`config.mk`:
```
export PLATFORM = asap7
export DESIGN_NAME = fetch_unit
export DESIGN_NICKNAME = d
export VERILOG_FILES = /design/src/rtl/fetch_pkg.sv /design/src/rtl/fetch_queue.sv /design/src/rtl/fetch_unit.sv
export SDC_FILE = /design/constraint.sdc
export NUM_CORES = 1
export LEC_CHECK = 0
export ABC_AREA = 1
export BUFFER_PORTS_ARGS = -buffer_cell BUFx2_ASAP7_75t_R
export CAP_MARGIN = 20
export CORE_MARGIN = 1
export CORE_UTILIZATION = 36
export CORNER = TC
export CTS_CLUSTER_SIZE = 20
export DETAILED_ROUTE_END_ITERATION = 10
export PLACE_DENSITY = 0.57
export SLEW_MARGIN = 15
export SYNTH_ARGS = -nofsm -noshare
export SYNTH_HDL_FRONTEND = slang
export SYNTH_SLANG_ARGS = --single-unit
```
`constraint.sdc`:
```
# times in ps, capacitances in fF
create_clock -name clock -period 620 [get_ports clock]
set_clock_uncertainty 15 [all_clocks]
set_input_delay 62 -clock clock [delete_from_list [all_inputs] [get_ports clock]]
set_output_delay 62 -clock clock [all_outputs]
set_load 1 [all_outputs]
```
`src/rtl/fetch_pkg.sv`:
```
// ============================================================================
// Module      : fetch_pkg
// Description : Shared types and constants for the instruction fetch unit.
// Revision    : 1.0 - initial release
// ============================================================================
`default_nettype none

package fetch_pkg;

    typedef enum logic [0:0] {
        FETCH = 1'b0,
        FAULT = 1'b1
    } fetch_state_t;

    localparam int          IMEM_AWIDTH = 12;
    localparam logic [31:0] IMEM_LIMIT  = 32'h0000_4000;

    typedef struct packed {
        logic [31:0] pc;
        logic [31:0] inst;
    } fetch_entry_t;

    // A fetch PC is usable only if word aligned and inside the 16 KiB memory.
    function automatic logic pc_in_range(input logic [31:0] pc);
        return (pc[1:0] == 2'b00) && (pc < IMEM_LIMIT);
    endfunction

endpackage

`default_nettype wire

```
`src/rtl/fetch_queue.sv`:
```
// ============================================================================
// Module      : fetch_queue
// Description : DEPTH-entry synchronous FIFO of fetch entries with flush.
// Revision    : 1.0 - initial release
// ============================================================================
`default_nettype none

module fetch_queue
    import fetch_pkg::*;
#(
    parameter int DEPTH = 2
) (
    input  logic         clock,
    input  logic         reset,
    input  logic         push,
    input  fetch_entry_t push_entry,
    input  logic         pop,
    input  logic         flush,
    output fetch_entry_t head,
    output logic         full,
    output logic         empty
);

    localparam int                 c_PTR_W = $clog2(DEPTH);
    localparam logic [c_PTR_W:0]   c_FULL  = (c_PTR_W + 1)'(DEPTH);

    fetch_entry_t         r_mem [DEPTH];
    logic [c_PTR_W-1:0]   r_rd_ptr;
    logic [c_PTR_W-1:0]   r_wr_ptr;
    logic [c_PTR_W:0]     r_count;

    // Storage is cleared on reset so the head reads as zero until the first push.
    always_ff @(posedge clock or posedge reset) begin
        if (reset) begin
            r_rd_ptr <= '0;
            r_wr_ptr <= '0;
            r_count  <= '0;
            for (int i = 0; i < DEPTH; i++) begin
                r_mem[i] <= '0;
            end
        end else if (flush) begin
            r_rd_ptr <= '0;
            r_wr_ptr <= '0;
            r_count  <= '0;
        end else begin
            if (push) begin
                r_mem[r_wr_ptr] <= push_entry;
                r_wr_ptr        <= r_wr_ptr + 1'b1;
            end
            if (pop) begin
                r_rd_ptr <= r_rd_ptr + 1'b1;
            end
            if (push && !pop) begin
                r_count <= r_count + 1'b1;
            end else if (pop && !push) begin
                r_count <= r_count - 1'b1;
            end
        end
    end

    assign head  = r_mem[r_rd_ptr];
    assign full  = (r_count == c_FULL);
    assign empty = (r_count == '0);

endmodule

`default_nettype wire

```
`src/rtl/fetch_unit.sv`:
```
// ============================================================================
// Module      : fetch_unit
// Description : Sequential instruction fetch with redirect, range fault and
//               an instruction queue. Optional counters under FETCH_PERF_EN.
// Revision    : 1.0 - initial release
// ============================================================================
`default_nettype none

module fetch_unit
    import fetch_pkg::*;
#(
    parameter logic [31:0] RESET_PC = 32'h0000_0000,
    parameter int          DEPTH    = 2
) (
    input  logic                   clock,
    input  logic                   reset,
    output logic [IMEM_AWIDTH-1:0] imem_addr,
    output logic                   imem_en,
    input  logic [31:0]            imem_data,
    input  logic                   redirect,
    input  logic [31:0]            redirect_pc,
    output logic                   inst_valid,
    input  logic                   inst_ready,
    output logic [31:0]            inst,
    output logic [31:0]            inst_pc,
    output logic                   fault
`ifdef FETCH_PERF_EN
    ,
    output logic [31:0]            perf_fetched,
    output logic [31:0]            perf_stall
`endif
);

    fetch_state_t r_state;
    logic [31:0]  r_fetch_pc;
    fetch_entry_t w_head;
    fetch_entry_t w_push_entry;
    logic         w_full;
    logic         w_empty;
    logic         w_pop;
    logic         w_in_range;
    logic         w_fetch;

    // Redirect suppresses both push and pop in its cycle.
    assign w_in_range   = pc_in_range(r_fetch_pc);
    assign w_pop        = !w_empty && inst_ready && !redirect;
    assign w_fetch      = (r_state == FETCH) && !redirect && w_in_range && (!w_full || w_pop);
    assign w_push_entry = '{pc: r_fetch_pc, inst: imem_data};

    assign imem_en    = w_fetch;
    assign imem_addr  = r_fetch_pc[IMEM_AWIDTH+1:2];
    assign inst_valid = !w_empty;
    assign inst       = w_head.inst;
    assign inst_pc    = w_head.pc;
    assign fault      = (r_state == FAULT);

    always_ff @(posedge clock or posedge reset) begin
        if (reset) begin
            r_state    <= FETCH;
            r_fetch_pc <= RESET_PC;
        end else if (redirect) begin
            r_state    <= FETCH;
            r_fetch_pc <= redirect_pc;
        end else if ((r_state == FETCH) && !w_in_range) begin
            r_state    <= FAULT;
        end else if (w_fetch) begin
            r_fetch_pc <= r_fetch_pc + 32'd4;
        end
    end

    fetch_queue #(
        .DEPTH (DEPTH)
    ) u_queue (
        .clock      (clock),
        .reset      (reset),
        .push       (w_fetch),
        .push_entry (w_push_entry),
        .pop        (w_pop),
        .flush      (redirect),
        .head       (w_head),
        .full       (w_full),
        .empty      (w_empty)
    );

`ifdef FETCH_PERF_EN
    logic [31:0] r_perf_fetched;
    logic [31:0] r_perf_stall;

    always_ff @(posedge clock or posedge reset) begin
        if (reset) begin
            r_perf_fetched <= '0;
            r_perf_stall   <= '0;
        end else begin
            if (w_pop && (r_perf_fetched != '1)) begin
                r_perf_fetched <= r_perf_fetched + 32'd1;
            end
            if ((r_state == FETCH) && w_full && !w_pop && (r_perf_stall != '1)) begin
                r_perf_stall <= r_perf_stall + 32'd1;
            end
        end
    end

    assign perf_fetched = r_perf_fetched;
    assign perf_stall   = r_perf_stall;
`endif

endmodule

`default_nettype wire

```
==> results of run 1 <==
==> stage by stage <==
stage | std cells | util (%)
2_1_floorplan | 1150 | -
3_3_place_gp | 1370 | 41.4
3_5_place_dp | 1370 | 41.4
4_1_cts | 1482 | 44.5
5_1_grt | 1487 | 44.8
6_report | 1487 | 44.8
==> cell type report <==
cell class / count / share of cell area [%]
clock buffers: 20 / 2.42
repair buffers: 240 / 11.5
flip-flops and latches: 165 / 38.5
clock inverters: 12 / 0.835
well taps: 140 / 2.52
multi-input cells: 620 / 36.3
inverters: 125 / 3.44
tie cells: 165 / 4.45
==> power groups by stage <==
stage | clock network (W) | registers (W) | logic (W)
5_1_grt | 0.000286 | 0.000254 | 0.000121
3_3_place_gp | 0 | 0.000261 | 0.000103
6_report | 0.000271 | 0.000254 | 0.000113
4_1_cts | 0.000277 | 0.000254 | 0.000112
2_1_floorplan | 0 | 0.000260 | 0.0000783
3_5_place_dp | 0 | 0.000261 | 0.000104
==> critical path, delay by kind of cell, from the launching register on <==
kind	cells	cell delay, ps
buf+inv	2	60
flops	1	78
simple gates	4	121
compound gates	1	54
==> flip-flops by register name, indices dropped and copies added, names as in the netlist <==
register          cells
u_queue.r_rd_ptr      1
u_queue.r_mem       128
fault                 1
u_queue.r_count       2
r_fetch_pc           32
u_queue.r_wr_ptr      1
==> cells in the mapped netlist, drive strengths merged <==
master     count  area (um2)
AND2          37        3.24
AND3           6       0.525
AND4           1       0.102
AO21          99        8.66
AO22          16        2.10
AOI21         55        6.42
AOI211         1       0.175
BUF           75        5.90
DFFASRHQN    165        62.5
INV          125        5.51
NAND2        184        16.2
NAND3          8        1.41
NOR2          93        8.19
NOR3           6       0.962
OA21           3       0.306
OAI21         14        1.63
OR3           89        7.79
TIEHI          1      0.0437
XOR2           8        1.28
==> kinds of logic after synthesis <==
family	share of synthesized area, %
and+or+nand+nor	28.9
buffers and inverters	8.59
AOI/OAI and AO/OA	14.5
DFF	47.0
xor gates and xnor gates	0.965
other	0.0329
==> per-layer routing <==
layer  routed length, um  track usage (%)
M7                     0                0
M6                     0                0
M5                    83             2.24
M4                   183             2.29
M3                  1290             14.4
M2                  1140             17.9
==> final timing paths <==
check | startpoint | to | slack (ps) | cells after the start
max in group asynchronous | reset | u_queue.r_mem[29] | 462 | 6
min in group asynchronous | reset | u_queue.r_mem[32] | 21 | 5
min | imem_data[31] | u_queue.r_mem[95] | 8 | 5
max reg2reg | u_queue.r_count[0] | u_queue.r_mem[2] | 193 | 7
max | u_queue.r_count[0] | u_queue.r_mem[2] | 193 | 7
min reg2reg | u_queue.r_mem[96] | u_queue.r_mem[96] | 42 | 1
==> what timing repair did <==
action,in CTS,in global routing
hold buffers,80,3
hold endpoints to repair,93,14
setup buffers,0,0
==> results.yml, run 1 <==
outcome:
  outcome: "finished, final reports clean"
timing:
  setup_slack_ps: 193
  fin_crit_ps: 427
  setup_viol: 0
  slew-limit-headroom_pct: 21.0
  fin_crit_sh_pct: 68.9
  hold_slack_ps: 8.17
  max_freq_mhz: 2340
  rsz0062_at_grt: "no"
  worst_pin_slew_ps: 253
  report.final.slew_viol_count: 0
  fin_setup_tns_ps: 0
  hold_violations: 0
layout:
  antenna_cells: 0
  syn_to_final_growth_pct: 22.1
  layout.nets: 1402
  drive_above_1_share_pct: 24.3
  final_common_cell: "BUFx2"
  multiInputGateArea_um2: 58.9
  fillers: 1972
  regArea_um2: 62.5
  final_area_um2: 162
  final_cell_mix: "BUFx2 (229), NAND2x1 (183), DFFASRHQNx1 (165), TIEHIx1 (165), INVx1 (121)"
die:
  fp.coreArea_um2: 362
  die_height_um: 21.2
  initial_core_util_pct: 36.7
  die_width_um: 21.2
  die_area_um2: 450
  io_pins: 147
  rows: 70
critical_path:
  crit_fanout: 89
  cp.arrival_ps: 478
  cp-end-kind: "register"
  path_cells: "INVx2, NOR2x2, AOI211x1, NAND3x2, BUFx6f, OR3x1, NAND2x1"
  cp_slowest_cell: "DFFASRHQNx1"
  worst_path_largest_cell_delay_ps: 78
  criticalPathCategory: "reg -> reg"
  critical_path.startpoint_type: "register"
  required_ps: 671
power_and_ir_drop:
  combPwrFrac_pct: 17.7
  peakVddDrop_uv: 1690
  seqPwrFrac_pct: 39.8
  p_per_area_mw_per_mm2: 3930
  p_int_w: 0.000435
  clock_power_share_pct: 42.5
  p_sw_share_pct: 31.8
  power_w: 0.000637
  switchingPower_w: 0.000202
  leakage_nw: 123
placed_design:
  pre_cts_ws_ps: 178
  globalplace.congestion: 0.528
  dpl_cell_area_um2: 150
  io_buffer_count: 146
  post-dp-hpwl_um: 1730
clock_network:
  clock-sinks: 165
  htree_levels: 4
  cts_tree: "built"
  clk_latency_ps: 88
  clk_pin_slew_ps: 19
  cts_buffer_depth: 2
  cts_resized: 0
  numCtsBuffers: 17
  root_buffer: "BUFx4"
routing:
  drt_wl_total_um: 2700
  drtPass1Iterations: 3
  vias: 9111
  vias_per_cell: 6.13
  wl_per_cell_um: 1.81
  drc: 0
  drt_iter0_drc: 133
  ant_nets: 0
global_routing:
  grt_pass1_vias: 8662
  gr-usage-all-layers_pct: 7.47
  grt-ovfl-total: 0
  grt_start_max_net_pins: 110
  grt_pass1_wl_um: 4330
yosys:
  synth_cell_types: 26
  synth.avg_cell_area_um2: 0.135
  synthCells: 986
  ys_seq_elements: 165
  ys_warn_count: 1
  yosysSeqAreaShare_pct: 47.0
  synth_area_um2: 133
min_path:
  min_path_type: "in -> reg"
flow_run:
  drv_cap: 0
Power figures use the tool's default switching activity.
==> run 2, diff against run 1 <==
clock period = 437 ps   (was 620 ps; I/O delays follow)
==> results.yml, run 2 (synthesis results as in run 1) <==
placed_design:
  io_buffer_count: 146
  post-dp-hpwl_um: 1860
  dp.cells: 1379
  globalplace.congestion: 0.525
clock_network:
  cts_resized: 0
  cts_buffer_depth: 2
  htree_levels: 4
  cts_tree: "built"
  cts_hold_buf: 148
  root_buffer: "BUFx4"
  clk_latency_ps: 86
  postCtsSetupBuffers: 0
  clock-sinks: 165
  numCtsBuffers: 17
  clk_pin_slew_ps: 19
critical_path:
  critPathCapture: "imem_en"
  reg2reg_to: "u_queue.r_mem[76]"
  criticalPathCategory: "reg -> out"
  startpoint: "u_queue.r_count[0]"
  reg2reg_from: "u_queue.r_count[0]"
  critical_path.startpoint_type: "register"
  cp.arrival_ps: 325
  cp-end-kind: "primary output"
  required_ps: 378
  reg2reg_depth: 9
  r2r_slack_ps: 53
  crit_fanout: 4
die:
  die_area_um2: 450
  die_width_um: 21.2
  die_height_um: 21.2
  fp.coreArea_um2: 362
  rows: 70
  initial_core_util_pct: 36.7
  io_pins: 147
routing:
  wl_per_cell_um: 1.81
  ant_nets: 0
  drc: 0
  vias: 9470
  drt_iter0_drc: 155
  drt_wl_total_um: 2830
  drtPass1Iterations: 3
  vias_per_cell: 6.08
layout:
  top_register: "u_queue.r_mem"
  final_cell_mix: "BUFx2 (297), NAND2x1 (183), DFFASRHQNx1 (165), TIEHIx1 (165), INVx1 (121)"
  drive_above_1_share_pct: 28.1
  layout.nets: 1475
  stdcell_count: 1558
  final_common_cell: "BUFx2"
  syn_to_final_growth_pct: 25.9
  antenna_cells: 0
  top_regs: "u_queue.r_mem: 128 flops, r_fetch_pc: 32 flops, u_queue.r_count: 2 flops"
  largest_register_ffs: 128
  fin_util_pct: 46.2
  fillers: 1972
timing:
  worst_pin_slew_ps: 198
  setup_viol: 0
  report.final.slew_viol_count: 0
  fin_setup_tns_ps: 0
  fin_crit_ps: 384
  fin_crit_sh_pct: 87.9
  hold_violations: 0
  slew-limit-headroom_pct: 38.3
  rsz0062_at_grt: "no"
  max_freq_mhz: 2600
flow_run:
  drv_cap: 0
global_routing:
  grt_start_max_net_pins: 90
  grt_pass1_vias: 9027
  grt_pass1_wl_um: 4550
  grt-ovfl-total: 0
  gr-usage-all-layers_pct: 7.75
power_and_ir_drop:
  leakage_nw: 129
  peakVddDrop_uv: 2420
  p_per_area_mw_per_mm2: 5590
outcome:
  outcome: "finished, final reports clean"
min_path:
  min_path_type: "in -> reg"
==> run 2: cell types whose count changed in the layout (fill, tap and decap cells not counted) <==
cell          delta
BUFx10           +5
BUFx2           +68
BUFx24           -2
BUFx3            +3
BUFx6f           +7
BUFx8            -2
CKINVDCx5p33     -1
INVx3            -1
INVx4            -2
INVx5            -2
INVx6            -2
==> run 2: how the worst min path moves through the flow <==
stage | start | end | slack, ps | cells past startpoint
after floorplan | redirect_pc[1] | r_fetch_pc[1] | 36 | 1
after global placement | u_queue.r_mem[32] | u_queue.r_mem[32] | 43 | 1
after detailed placement | u_queue.r_mem[118] | u_queue.r_mem[118] | 43 | 1
after CTS | reset | r_fetch_pc[20] | 0.8 | 4
after global routing | imem_data[20] | u_queue.r_mem[84] | 4 | 6
final | imem_data[20] | u_queue.r_mem[84] | 6 | 6
==> run 2: worst max-delay path, cell delays in order (launching register included) <==
cell and delay [ps]:
DFFASRHQNx1 76, INVx2 25, NOR2x2 15, NAND2x1 15, NAND2x1 15, INVx1 20
AND3x1 43, BUFx2 29
==> run 2: layer usage <==
metal,up-vias,routed length [um],track usage [%]
M7,-,0,0
M6,0,0,0
M5,0,72,1.95
M4,86,201,2.62
M3,388,1380,15.6
M2,5238,1170,17.9
M1,3758,-,-
==> run 2: final cells by class <==
cell class                      count  area, um2  area share, %
Multi-Input combinational cell    620       58.9           35.2
Timing Repair Buffer              313       23.7           14.1
Tie cell                          165       7.22           4.31
Sequential cell                   165       62.5           37.4
Tap cell                          140       4.08           2.44
Clock buffer                       26       4.94           2.95
Clock inverter                      4      0.350          0.209
Inverter                          125       5.58           3.34
==> run 2: power by group <==
part	total (W)	switching (W)	leakage (nW)	internal [W]
sequential	0.000361	0.0000146	29.9	0.000347
clock	0.000403	0.000168	7.73	0.000235
combinational	0.000171	0.0000918	91.5	0.0000789
total	0.000935	0.000274	129	0.000661
==> run 2: through the flow <==
step	total power (W)	setup WS, ps	instance area (um2)	hold WS, ps
floorplan	0.000478	95.9	140	35.9
global placement	0.000518	64.7	151	43.0
detailed placement	0.000518	57.8	151	42.5
CTS	0.000943	45.4	167	0.777
global route	0.000967	32.6	167	4.31
finish	0.000935	53.0	167	6.49
==> run 3, diff against run 2 <==
CORE_UTILIZATION = 35   (was 36)
PLACE_DENSITY = 0.56   (was 0.57)
==> results.yml, run 3 (synthesis results as in run 1) <==
outcome:
  outcome: "finished, final reports clean"
clock_network:
  postCtsSetupBuffers: 0
  numCtsBuffers: 17
  root_buffer: "BUFx4"
  clk_pin_slew_ps: 19
  cts_buffer_depth: 2
  cts_tree: "built"
  htree_levels: 4
  clock-sinks: 165
  clk_latency_ps: 87
timing:
  report.final.slew_viol_count: 0
  max_freq_mhz: 2490
  rsz0062_at_grt: "no"
  hold_violations: 0
  hold_slack_ps: 6.67
  worst_pin_slew_ps: 178
  fin_setup_tns_ps: 0
  fin_crit_sh_pct: 92.1
  fin_crit_ps: 402
  setup_viol: 0
  slew-limit-headroom_pct: 44.4
flow_run:
  drv_cap: 0
global_routing:
  grt_start_max_net_pins: 100
  grt_pass1_vias: 9174
  gr-usage-all-layers_pct: 7.85
  grt-ovfl-total: 0
  grt_pass1_wl_um: 4640
placed_design:
  dpl_cell_area_um2: 151
  globalplace.congestion: 0.523
  post-dp-hpwl_um: 1830
  dp.cells: 1379
  io_buffer_count: 146
layout:
  final_area_um2: 168
  drive_above_1_share_pct: 28.3
  stdcell_count: 1564
  layout.nets: 1477
  final_common_cell: "BUFx2"
  top_regs: "u_queue.r_mem: 128 flops, r_fetch_pc: 32 flops, u_queue.r_count: 2 flops"
  fin_util_pct: 45.2
  syn_to_final_growth_pct: 26.7
  fillers: 2012
  antenna_cells: 0
  final_cell_mix: "BUFx2 (299), NAND2x1 (183), DFFASRHQNx1 (165), TIEHIx1 (165), INVx1 (121)"
  top_register: "u_queue.r_mem"
  largest_register_ffs: 128
routing:
  drt_wl_total_um: 2900
  m3WireLength_um: 1430
  ant_nets: 0
  drc: 0
  vias: 9527
  wl_m2_um: 1200
  vias_per_cell: 6.09
  m4WireLength_um: 183
  drtPass1Iterations: 3
  drt_iter0_drc: 161
  wl_per_cell_um: 1.85
power_and_ir_drop:
  seqPwrFrac_pct: 38.9
  p_sw_share_pct: 32.8
  clock_power_share_pct: 42.5
  p_per_area_mw_per_mm2: 5520
  peakVddDrop_uv: 2340
  combPwrFrac_pct: 18.6
  p_int_w: 0.000624
  switchingPower_w: 0.000305
  leakage_nw: 129
min_path:
  min_path_type: "in -> reg"
critical_path:
  required_ps: 378
  criticalPathCategory: "reg -> out"
  critical_path.startpoint_type: "register"
  cp-end-kind: "primary output"
  worst_path_largest_cell_delay_ps: 100
  cp.arrival_ps: 344
  cp_slowest_cell: "DFFASRHQNx1"
  path_cells: "BUFx24, NOR2x1, AO21x1, BUFx2"
  crit_fanout: 99
die:
  initial_core_util_pct: 35.7
  rows: 71
  die_width_um: 21.5
  die_height_um: 21.5
  io_pins: 147
  fp.coreArea_um2: 373
  die_area_um2: 462
==> run 3: worst paths after layout <==
path,from,to,cells past startpoint,slack (ps)
min in group asynchronous,reset,r_fetch_pc[26],5,21
max in group asynchronous,reset,u_queue.r_mem[113],6,255
min reg2reg,u_queue.r_mem[112],u_queue.r_mem[112],1,42
max reg2reg,u_queue.r_count[0],u_queue.r_mem[76],9,51
max,u_queue.r_rd_ptr,inst[5],4,35
min,imem_data[31],u_queue.r_mem[95],6,7
==> run 3: final cells by class <==
class / instances / area (um2) / area share [%]
sequential: 165 / 62.5 / 37.1
multi-input combinational: 620 / 58.9 / 35.0
timing repair buffer: 315 / 24.0 / 14.3
tie: 165 / 7.22 / 4.29
inverter: 125 / 5.58 / 3.32
tap: 142 / 4.14 / 2.46
clock buffer: 19 / 3.78 / 2.24
clock inverter: 13 / 2.19 / 1.30
==> run 3: critical path, delay by kind of cell, from the launching register on <==
family          cells  cell delay (ps)
flops               1              100
simple gates        1               26
compound gates      1               27
buf+inv             2               78
==> run 3: repair_timing <==
action | 4_1_cts | 5_1_grt
resized for setup | 0 | 0
hold buffers | 149 | 4
setup endpoints to repair | 0 | 0
endpoints found under the hold margin | 157 | 4
==> run 3: per-stage QoR <==
stage | power, W | worst slack, ps
after CTS | 0.000937 | 29.7
after floorplan | 0.000478 | 95.9
after detailed placement | 0.000520 | 62.3
after global routing | 0.000962 | 10.6
final | 0.000930 | 34.7
after global placement | 0.000520 | 64.9
==> run 3: power by group through the flow <==
stage	combinational, W	clock (W)	sequential [W]
6_report	0.000173	0.000395	0.000361
2_1_floorplan	0.000111	0	0.000367
3_3_place_gp	0.000149	0	0.000370
4_1_cts	0.000174	0.000401	0.000362
5_1_grt	0.000185	0.000415	0.000362
3_5_place_dp	0.000149	0	0.000371
==> run 3: layer usage <==
metal / track usage, % / up-vias / share of wire, %
M1: - / 3764 / -
M2: 18.4 / 5337 / 41
M3: 15.7 / 329 / 49
M4: 2.32 / 97 / 6.3
M5: 2.12 / 0 / 2.8
M6: 0 / 0 / 0
M7: 0 / - / 0
